==> src/rtl/exe_mem_pipe_skid.sv <==
// EX/MEM pipeline register with valid/ready handshake, one-entry skid buffer, flush and forwarding tap.
// Optional stall counter output enabled by defining EXMEM_STALL_CNT_EN.
module exe_mem_pipe_skid #(
    parameter int XLEN    = 32,
    parameter int RADDR_W = 5,
    parameter int CNT_W   = 16
) (
    input  logic               clk,
    input  logic               rst_n,
`ifdef EXMEM_STALL_CNT_EN
    output logic [CNT_W-1:0]   stall_cnt_o,
`endif
    input  logic               flush_i,
    input  logic               in_valid_i,
    output logic               in_ready_o,
    input  logic [XLEN-1:0]    src2_data_i,
    input  logic [XLEN-1:0]    exe_data_i,
    input  logic               reg_wen_n_i,
    input  logic               dm_enable_n_i,
    input  logic               dm_wen_n_i,
    input  logic               wb_mux_sel_i,
    input  logic [RADDR_W-1:0] rd_addr_i,
    output logic               out_valid_o,
    input  logic               out_ready_i,
    output logic [XLEN-1:0]    src2_data_o,
    output logic [XLEN-1:0]    exe_data_o,
    output logic               reg_wen_n_o,
    output logic               dm_enable_n_o,
    output logic               dm_wen_n_o,
    output logic               wb_mux_sel_o,
    output logic [RADDR_W-1:0] rd_addr_o,
    output logic               fwd_valid_o,
    output logic [RADDR_W-1:0] fwd_rd_addr_o,
    output logic [XLEN-1:0]    fwd_data_o
);

    typedef enum logic [1:0] {EMPTY, ONE, TWO} state_t;

    typedef struct packed {
        logic [XLEN-1:0]    src2;
        logic [XLEN-1:0]    exe;
        logic               reg_wen_n;
        logic               dm_enable_n;
        logic               dm_wen_n;
        logic               wb_mux_sel;
        logic [RADDR_W-1:0] rd_addr;
    } beat_t;

    localparam beat_t BUBBLE = '{src2: '0, exe: '0, reg_wen_n: 1'b1, dm_enable_n: 1'b1,
                                 dm_wen_n: 1'b1, wb_mux_sel: 1'b0, rd_addr: '0};

    state_t state_q, state_d;
    beat_t  main_q, main_d, skid_q, skid_d, in_beat;
    logic   in_ready_q, out_valid_q;
    logic   accept, drain;

    assign in_beat = '{src2: src2_data_i, exe: exe_data_i, reg_wen_n: reg_wen_n_i,
                       dm_enable_n: dm_enable_n_i, dm_wen_n: dm_wen_n_i,
                       wb_mux_sel: wb_mux_sel_i, rd_addr: rd_addr_i};

    assign accept = in_valid_i & in_ready_q & ~flush_i;
    assign drain  = out_valid_q & out_ready_i;

    always_comb begin
        state_d = state_q;
        main_d  = main_q;
        skid_d  = skid_q;
        if (flush_i) begin
            state_d = EMPTY;
            main_d  = BUBBLE;
            skid_d  = BUBBLE;
        end else begin
            unique case (state_q)
                EMPTY: begin
                    if (accept) begin
                        state_d = ONE;
                        main_d  = in_beat;
                    end
                end
                ONE: begin
                    if (accept && drain) begin
                        main_d = in_beat;
                    end else if (accept) begin
                        state_d = TWO;
                        skid_d  = in_beat;
                    end else if (drain) begin
                        state_d = EMPTY;
                        main_d  = BUBBLE;
                    end
                end
                TWO: begin
                    if (drain) begin
                        state_d = ONE;
                        main_d  = skid_q;
                        skid_d  = BUBBLE;
                    end
                end
                default: begin
                    state_d = EMPTY;
                    main_d  = BUBBLE;
                    skid_d  = BUBBLE;
                end
            endcase
        end
    end

    // Handshake flags are registered from the next state so out_ready_i never reaches in_ready_o combinationally.
    always_ff @(posedge clk or negedge rst_n) begin
        if (!rst_n) begin
            state_q     <= EMPTY;
            main_q      <= BUBBLE;
            skid_q      <= BUBBLE;
            in_ready_q  <= 1'b1;
            out_valid_q <= 1'b0;
        end else begin
            state_q     <= state_d;
            main_q      <= main_d;
            skid_q      <= skid_d;
            in_ready_q  <= (state_d != TWO);
            out_valid_q <= (state_d != EMPTY);
        end
    end

`ifdef EXMEM_STALL_CNT_EN
    logic [CNT_W-1:0] stall_cnt_q, stall_cnt_d;

    always_comb begin
        stall_cnt_d = stall_cnt_q;
        if (out_valid_q && !out_ready_i && (stall_cnt_q != {CNT_W{1'b1}}))
            stall_cnt_d = stall_cnt_q + CNT_W'(1);
    end

    always_ff @(posedge clk or negedge rst_n) begin
        if (!rst_n) stall_cnt_q <= '0;
        else        stall_cnt_q <= stall_cnt_d;
    end

    assign stall_cnt_o = stall_cnt_q;
`endif

    assign in_ready_o    = in_ready_q;
    assign out_valid_o   = out_valid_q;
    assign src2_data_o   = main_q.src2;
    assign exe_data_o    = main_q.exe;
    assign reg_wen_n_o   = main_q.reg_wen_n;
    assign dm_enable_n_o = main_q.dm_enable_n;
    assign dm_wen_n_o    = main_q.dm_wen_n;
    assign wb_mux_sel_o  = main_q.wb_mux_sel;
    assign rd_addr_o     = main_q.rd_addr;

    // Only the main register is forwarded; the skid entry is not yet visible to the MEM stage.
    assign fwd_valid_o   = out_valid_q & ~main_q.reg_wen_n & (main_q.rd_addr != '0);
    assign fwd_rd_addr_o = main_q.rd_addr;
    assign fwd_data_o    = main_q.exe;

endmodule

==> config.mk <==
export PLATFORM = ihp-sg13g2
export DESIGN_NAME = exe_mem_pipe_skid
export DESIGN_NICKNAME = d
export VERILOG_FILES = /design/src/rtl/exe_mem_pipe_skid.sv
export SDC_FILE = /design/constraint.sdc
export NUM_CORES = 1
export LEC_CHECK = 0
export BUFFER_PORTS_ARGS = -buffer_cell sg13g2_buf_4
export CORE_ASPECT_RATIO = 0.9
export CORE_MARGIN = 20
export CORE_UTILIZATION = 60
export DETAILED_ROUTE_END_ITERATION = 8
export GPL_ROUTABILITY_DRIVEN = 0
export PLACE_DENSITY = 0.95
export SYNTH_ARGS = -nofsm -noshare
export SYNTH_HDL_FRONTEND = slang
export SYNTH_SLANG_ARGS = --single-unit
==> constraint.sdc <==
create_clock -name clk -period 2.1 [get_ports clk]
set_input_delay 0.42 -clock clk [delete_from_list [all_inputs] [get_ports clk]]
set_output_delay 0.42 -clock clk [all_outputs]
set_load 0.05 [all_outputs]
# Word-level counts from Yosys, hierarchy flattened
# Cells that the tools add are included.
[classes]
n_reduce_logical = 6
mux = 17
bitwise_logic = 7
eq_ne = 10
[ops]
columns = ["cell", "count"]
rows = [
  ["two-way mux 73 bit", 8],
  ["case mux 73 bit (3 select lines)", 2],
  ["two-way mux 2 bit", 6],
  ["!= test 3 bit, second input constant", 4],
  ["!= test 4 bit, second input constant", 2],
  ["AND reduction 4 bit", 2],
  ["case mux 2 bit (3 select lines)", 1],
  ["bitwise AND 1 bit", 5],
  ["nonzero test 5 bit", 1],
  ["!= test 2 bit, second input constant", 2],
  ["equality test 2 x 1 -> 1 bit, second input constant", 1],
  ["equality test 2 bit, second input constant", 1],
  ["logical NOT 2 bit", 1],
  ["NOT 1 bit", 2],
  ["nonzero test 2 bit", 1],
  ["logical AND 1 bit", 1],
]
[totals]
regBits = 150
elab_cells = 57
out_inout_bits = 113
inputBits = 78

# Logic depth before layout (Yosys ltp)
# Gate-level depths: netlist (run 1).
[logic_depth]
ltp_word = 7
ltp_mapped = 8
mapped_depth_nobuf = 4

# Worst setup path before layout (run 1)
# Ideal clock, no wire load.
[synth_path]
path_type = "input to register"
start = "in in_valid_i"
end = "reg main_q (netlist bit exe_data_o[10])"
cell_stages = 6
arrival_time_ps = 1169
setup_slack_ps = 810
required_ps = 1979
path_cell_list = "nand2b_1 buf_4 nor4_2 buf_8 a21o_1 mux2_1"
[synth_between]
elab_chain_cells = 6
word_cells_on_any_way = 10
cone_classes = "eq/ne (3); mux (3); bitwise (2); reduce/logical (2)"
[synth_rtl]
columns = ["element", "line_no", "text"]
rows = [
  ["start: declaration", "14", "input logic in_valid_i,"],
  ["bitwise AND 1 bit * (2 in a row)", "61", "assign accept = in_valid_i & in_ready_q & ~flush_i;"],
  ["logical AND 1 bit", "81", "if (accept && drain) begin"],
  ["two-way mux 73 bit", "81", ""],
  ["case mux 73 bit (3 select lines)", "73", "unique case (state_q)"],
  ["two-way mux 73 bit", "68", "if (flush_i) begin"],
  ["end signal: assignment", "117", "main_q <= main_d;"],
  ["end: declaration", "53", "beat_t main_q, main_d, skid_q, skid_d, in_beat;"],
]
# Every way passes the cells marked *; elsewhere a longest branch is shown, timed or not.
# A chain may end at the register's enable or synchronous reset.

# Final worst setup path (run 1)
[layout_path]
start = "reg state_q[1]"
end = "reg main_q (netlist bit exe_data_o[30])"
[layout_between]
elab_chain_cells = 3
word_cells_on_any_way = 10
cone_classes = "eq/ne (6); mux (2); reduce/logical (2)"
[layout_rtl]
columns = ["element", "line_no", "text"]
rows = [
  ["start: declaration", "52", "state_t state_q, state_d;"],
  ["start signal: assignment", "116", "state_q <= state_d;"],
  ["equality test 2 x 1 -> 1 bit, or another cell as far along", "73", ""],
  ["!= test 4 bit (no source line), or another cell as far along", "n/a", ""],
  ["AND reduction 4 bit (no source line) / two-way mux 73 bit (equally long branches)", "n/a", ""],
]
# Several ways; a longest one is shown, not always the timed one.

==> results of run 1 <==
## routing by layer
metal   up-vias  global-route usage, %
Metal1     3486                      -
Metal2     3191                   31.1
Metal3      315                   17.4
Metal4       10                  0.601
Metal5        -                      0
## registers in the layout, indices dropped and copies added (netlist names)
signal	flops
state_q	2
exe_data_o	32
in_ready_o	1
out_valid_o	1
dm_wen_n_o	1
src2_data_o	32
skid_q	73
dm_enable_n_o	1
reg_wen_n_o	1
fwd_rd_addr_o	5
wb_mux_sel_o	1
## logic make-up after synthesis
| group | after synthesis |
|---|---|
| AND/OR/NAND/NOR | 242 |
| AO/OA/AOI/OAI | 229 |
| buffers and inverters | 176 |
| flip-flops | 150 |
| multiplexers | 74 |
## area by class of cell
| cell class | instances | area, µm² |
|---|---|---|
| Sequential cell | 150 | 7350 |
| Multi-Input combinational cell | 545 | 5640 |
| Fill cell | 834 | 4670 |
| Timing Repair Buffer | 312 | 3730 |
| Clock buffer | 49 | 1500 |
| Inverter | 79 | 430 |
| Clock inverter | 10 | 54.4 |
## critical path, stage by stage, from the launching register on
cell and delay (ns):
dfrbpq_1 0.22, buf_1 0.23, buf_1 0.23, buf_1 0.20
buf_1 0.19, nand2b_1 0.12, a21oi_1 0.08, a21o_1 0.13
mux2_1 0.11
## report_power, final
group / internal, mW / switching [mW] / total, mW
sequential: 4.26 / 0.148 / 4.41
clock: 2.27 / 1.03 / 3.30
combinational: 0.734 / 1.05 / 1.79
## synth_stat cells, drive strengths merged
library cell / instances / area share [%]
a21o: 70 / 6.2
a21oi: 76 / 4.8
and2: 4 / 0.25
and3: 1 / 0.088
buf: 97 / 6.7
dfrbpq: 150 / 51
inv: 79 / 3.0
mux2: 74 / 9.3
nand2: 142 / 7.2
nand2b: 75 / 4.8
nor2: 9 / 0.45
nor2b: 3 / 0.19
nor3: 1 / 0.063
nor4: 4 / 0.38
o21ai: 83 / 5.2
or2: 1 / 0.063
or3: 1 / 0.088
or4: 1 / 0.10
## through the flow
| step | cell area [µm²] | util (%) | setup slack [ns] |
|---|---|---|---|
| after global placement | 17100 | 73.4 | 0.436 |
| after CTS | 18700 | 80.0 | 0.494 |
| after floorplan | 14400 | - | 0.810 |
| after global routing | 18700 | 80.0 | 0.353 |
| final | 18700 | 80.0 | 0.467 |
| after detailed placement | 17100 | 73.4 | 0.335 |
## how the worst min path moves through the flow
stage / startpoint / end / slack [ns] / cells after the start
6_report: rd_addr_i[3] / skid_q[3] / 0.22 / 3
2_1_floorplan: skid_q[6] / skid_q[6] / 0.28 / 2
3_5_place_dp: skid_q[72] / skid_q[72] / 0.29 / 2
4_1_cts: rd_addr_i[3] / skid_q[3] / 0.20 / 3
5_1_grt: exe_data_i[21] / skid_q[30] / 0.20 / 3
3_3_place_gp: skid_q[30] / skid_q[30] / 0.29 / 2
==> flow_summary_export.csv, run 1 <==
group,metric,value,unit
global_routing,grt_max_degree,17,
pwr,power_density,508,nW/µm²
drt,detail_route.wl_per_cell,29.3,µm
timing,tightest_slew,0.571,ns
floorplanning,initial_core_util,61.5,%
drt,dr_wl_metal3,14300,µm
worst_setup_path,ff2ff_path_depth,8,
clocking,cts_buffers,49,
drt,wl_metal4,1790,µm
worst_setup_path,path_max_fanout,8,
timing,drv_fanout,1,
timing,hold_viol_final,0,
global_routing,grtUsageTotal,11.8,%
worst_setup_path,cp.arrival,1.88,ns
global_routing,grt_overflow_total,0,
timing,period_needed,1.63,ns
run_status,violations,"fanout limit",
synth,synth.distinct_cells,24,
timing,clock_skew,0.00896,ns
synth,syn_nets,949,
flow_run,maxCapViolations,0,
synth,synth_area,14400,µm²
synth,synth.area.mux_share,9.34,%
synth,synth_simple_gate_area_share,13.6,%
place,dp_cells,1086,
floorplanning,tap_cells,0,
timing,tns,0,ns
clocking,clock_latency,0.37,ns
timing,setup_violations,0,
timing,rsz0062_at_grt,"false",
worst_setup_path,r2r-start,"state_q[1]",
synth,synthCells,871,
floorplanning,num_io_pins,191,
floorplanning,core-area,23400,µm²
synth,ys_ff_latch,150,
drt,wl_metal2,17400,µm
pwr,ir_worst_vdd,0.0228,V
floorplanning,die_x,203,µm
drt,top_layer,"Metal5",
synth,synth_comb_area_leader,"compound AO/OA/AOI/OAI gates",
floorplanning,die_area,37900,µm²
global_routing,grt_pass1_wl,51200,µm
worst_setup_path,r2r_end,"exe_data_o[30]",
timing,period_share,77.8,%
timing,drv_slew,0,
synth,syn-mean-instance-area,16.5,µm²
clocking,root_buffer,"buf_8",
place,dp_hpwl,23800,µm
place,numPortBuffers,190,
final_layout,diodes,0,
worst_setup_path,crit_end,"exe_data_o[30]",
hold_path,min_path_type,"in2reg",
clocking,max-clock-path-buffers,3,
clocking,hold_buffers,0,
drt,drc_errors,0,
clocking,cts_tree,"done",
clocking,cts-resized-gates,0,
floorplanning,row_count,38,
drt,via_count,7002,
drt,drt-initial-drc-count,572,
global_routing,antenna_found_initial,0,
synth,synth_xor_area_share,0,%
run_status,status,"finished with violations",
worst_setup_path,path_class,"reg2reg",
floorplanning,fp.dieH,187,µm
drt,ant_nets,0,
clocking,post_cts.repair.setup_buffers,0,
worst_setup_path,worstSetupStartpoint,"state_q[1]",
global_routing,grt_pass1_vias,6979,
worst_setup_path,reg2reg_setup_slack,0.47,ns
worst_setup_path,worstPathRequired,2.35,ns
final_layout,syn_to_final_growth,30.2,%
drt,routed_wl,33600,µm
worst_setup_path,cp-start-kind,"register",
final_layout,final_common_cell,"buf_4",
clocking,cts_htree_levels,5,
clocking,cts.sinks,150,
pwr,p_leak,474,nW
pwr,power.total,9.50,mW
final_layout,finalNetCount,1215,
final_layout,drive_gt1_share,22.9,%
timing,fin_hold_ws,0.217,ns
drt,firstDrtPassIters,5,
timing,slew_headroom,77.2,%
synth,synth_compound_area_share,16.2,%
drt,vias_per_cell,6.12,
final_layout,most-common-layout-cells,"buf_4, dfrbpq_1, nand2_1",
synth,yosysSeqAreaShare,51.1,%
worst_setup_path,end_kind,"register",
final_layout,stdcell_count,1145,
clocking,clk_pin_slew,0.03,ns
timing,fmax,612,MHz
synth,yosysWarningCount,1,
No activity file was read; power rests on OpenSTA's default activity.
==> inputs of run 2 (changes only) <==
--- a/config.mk
+++ b/config.mk
@@ -8,10 +8,10 @@
 export BUFFER_PORTS_ARGS = -buffer_cell sg13g2_buf_4
 export CORE_ASPECT_RATIO = 0.9
 export CORE_MARGIN = 20
-export CORE_UTILIZATION = 60
+export CORE_UTILIZATION = 50
 export DETAILED_ROUTE_END_ITERATION = 8
 export GPL_ROUTABILITY_DRIVEN = 0
-export PLACE_DENSITY = 0.95
+export PLACE_DENSITY = 0.86
 export SYNTH_ARGS = -nofsm -noshare
 export SYNTH_HDL_FRONTEND = slang
 export SYNTH_SLANG_ARGS = --single-unit
==> constraint.sdc (replaced) <==
create_clock -name clk -period 1.5 [get_ports clk]
set_input_delay 0.3 -clock clk [delete_from_list [all_inputs] [get_ports clk]]
set_output_delay 0.3 -clock clk [all_outputs]
set_load 0.05 [all_outputs]
==> run 2 against run 1 <==
  * The flow still finishes with violations (fanout limit)
  * First-iteration DRC count fell by 42%
  * Clock-buffer cell count did not move
  * Sequential power rose by 40%
  * Critical path depth fell by 1
  * Largest power group unchanged
  * Via count fell by 5.7%
  * Maximum frequency rose by 21%
  * Utilization fell by 12 points
  * Clock skew fell by 0.0042 ns
  * Largest cell class unchanged
  * Register-to-register slack got worse by 0.32 ns
  * Combinational power rose by 41%
  * Non-clock buffer count rose by 5
  * Flip-flop and latch count did not move
==> flow_summary_export.csv, run 2 (synthesis results as in run 1) <==
group,metric,value,unit
run_status,status,"finished with violations",
run_status,violations,"fanout limit",
clocking,hold_buffers,0,
final_layout,finalNetCount,1220,
clocking,cts-resized-gates,0,
floorplanning,die_x,219,µm
drt,firstDrtPassIters,4,
worst_setup_path,cp.arrival,1.60,ns
worst_setup_path,cp-start-kind,"register",
timing,rsz0062_at_grt,"false",
timing,setup_violations,0,
pwr,ir_worst_vdd,0.0132,V
clocking,root_buffer,"buf_8",
clocking,clk_pin_slew,0.03,ns
timing,period_needed,1.35,ns
final_layout,final_common_cell,"buf_4",
pwr,pwr-share-clk,34.4,%
global_routing,grt_pass1_vias,6824,
drt,vias_per_cell,5.74,
timing,drv_fanout,1,
worst_setup_path,ff2ff_path_depth,7,
worst_setup_path,cp.depth,7,
flow_run,maxCapViolations,0,
place,numPortBuffers,190,
worst_setup_path,worstSetupStartpoint,"state_q[1]",
place,dp_cells,1091,
worst_setup_path,r2r_end,"src2_data_o[13]",
global_routing,grt_pass1_wl,47400,µm
clocking,cts_buffers,49,
pwr,switching_share,22.8,%
place,dp_hpwl,24300,µm
final_layout,largest_reg_flops,73,
floorplanning,fp.dieH,201,µm
timing,hold_viol_final,0,
pwr,p_sw,3.02,mW
drt,via_count,6605,
worst_setup_path,end_kind,"register",
timing,drv_slew,0,
floorplanning,core-area,27600,µm²
pwr,power.total,13.2,mW
worst_setup_path,worst-path-buf-inv,3,
worst_setup_path,slowest_delay,0.23,ns
worst_setup_path,worst_path_max_delay_cell,"dfrbpq_1",
global_routing,antenna_found_initial,0,
timing,slew_headroom,90.5,%
hold_path,min_path_type,"in2reg",
floorplanning,num_io_pins,191,
pwr,seq_power_share,46.5,%
timing,fin_hold_ws,0.0946,ns
worst_setup_path,crit_end,"src2_data_o[13]",
drt,detail_route.wl_per_cell,26.8,µm
final_layout,stdcell_count,1150,
final_layout,drive_gt1_share,24.1,%
timing,tightest_slew,0.238,ns
clocking,clock_latency,0.37,ns
final_layout,syn_to_final_growth,31.4,%
pwr,power_density,701,nW/µm²
floorplanning,initial_core_util,52.1,%
floorplanning,tap_cells,0,
global_routing,grt_max_degree,17,
global_routing,grtUsageTotal,9.30,%
worst_setup_path,path_class,"reg2reg",
final_layout,diodes,0,
pwr,p_leak,718,nW
clocking,max-clock-path-buffers,3,
drt,routed_wl,30800,µm
timing,clock_skew,0.00474,ns
floorplanning,row_count,41,
worst_setup_path,path_max_fanout,8,
final_layout,most-common-layout-cells,"buf_4, dfrbpq_1, nand2_1",
worst_setup_path,worstPathRequired,1.75,ns
timing,period_share,90.2,%
worst_setup_path,cpLargestDelayFamily,"buffers and inverters",
clocking,cts_htree_levels,5,
global_routing,grt_overflow_total,0,
timing,fmax,739,MHz
pwr,intPower,10.2,mW
pwr,p_comb_share,19.1,%
worst_setup_path,r2r-start,"state_q[1]",
clocking,cts.sinks,150,
drt,drc_errors,0,
floorplanning,die_area,43900,µm²
worst_setup_path,worstPathCellList,"buf_4 > nand2b_2 > nor4_2 > buf_2 > buf_2 > a21o_1 > mux2_1",
worst_setup_path,cpMostUsedCell,"buf_2",
drt,ant_nets,0,
clocking,cts_tree,"done",
worst_setup_path,reg2reg_setup_slack,0.15,ns
clocking,post_cts.repair.setup_buffers,0,
drt,drt-initial-drc-count,329,
final_layout,regMostFlops,"skid_q",
-- run 2: cell type report --
| type | instances | area (µm²) |
|---|---|---|
| timing repair buffer | 317 | 3880 |
| clock inverter | 10 | 54.4 |
| fill | 1224 | 8720 |
| clock buffer | 49 | 1500 |
| multi-input combinational | 545 | 5660 |
| sequential | 150 | 7350 |
| inverter | 79 | 430 |
-- run 2: worst min-delay path: stages --
cell and delay [ns]:
buf_4 0.06, nand2_1 0.03, o21ai_1 0.03
-- run 2: metal layers --
| layer | routed length (µm) | vias to the layer above | global-route usage [%] |
|---|---|---|---|
| Metal1 | - | 3488 | - |
| Metal2 | 16100 | 2979 | 23.0 |
| Metal3 | 14100 | 138 | 15.1 |
| Metal4 | 668 | 0 | 0.0205 |
| Metal5 | 0 | - | 0 |
-- run 2: power by group through the flow --
stage	Sequential [mW]	Clock [mW]	Combinational (mW)
after floorplan	6.61	0	1.13
after global placement	6.19	0	2.48
after detailed placement	6.20	0	2.53
after CTS	6.17	4.59	2.54
after global routing	6.20	4.78	2.67
final	6.16	4.55	2.53
-- run 2: worst min-delay path by stage --
stage	depth (start not counted)	startpoint	slack, ns	to
2_1_floorplan	2	skid_q[6]	0.28	skid_q[6]
3_3_place_gp	2	skid_q[28]	0.29	skid_q[28]
3_5_place_dp	2	skid_q[6]	0.29	skid_q[6]
4_1_cts	3	src2_data_i[21]	0.08	skid_q[62]
5_1_grt	3	src2_data_i[3]	0.07	skid_q[44]
6_report	3	src2_data_i[21]	0.09	skid_q[62]
-- run 2: per-stage QoR --
step / cell area, µm² / util (%) / setup TNS [ns] / setup WS (ns)
2_1_floorplan: 14400 / - / 0 / 0.299
4_1_cts: 18900 / 68.3 / 0 / 0.0792
6_report: 18900 / 68.4 / 0 / 0.147
3_3_place_gp: 17300 / 62.7 / 0 / 0.0832
3_5_place_dp: 17300 / 62.7 / -0.000848 / -0.000848
5_1_grt: 18900 / 68.4 / 0 / 0.0387
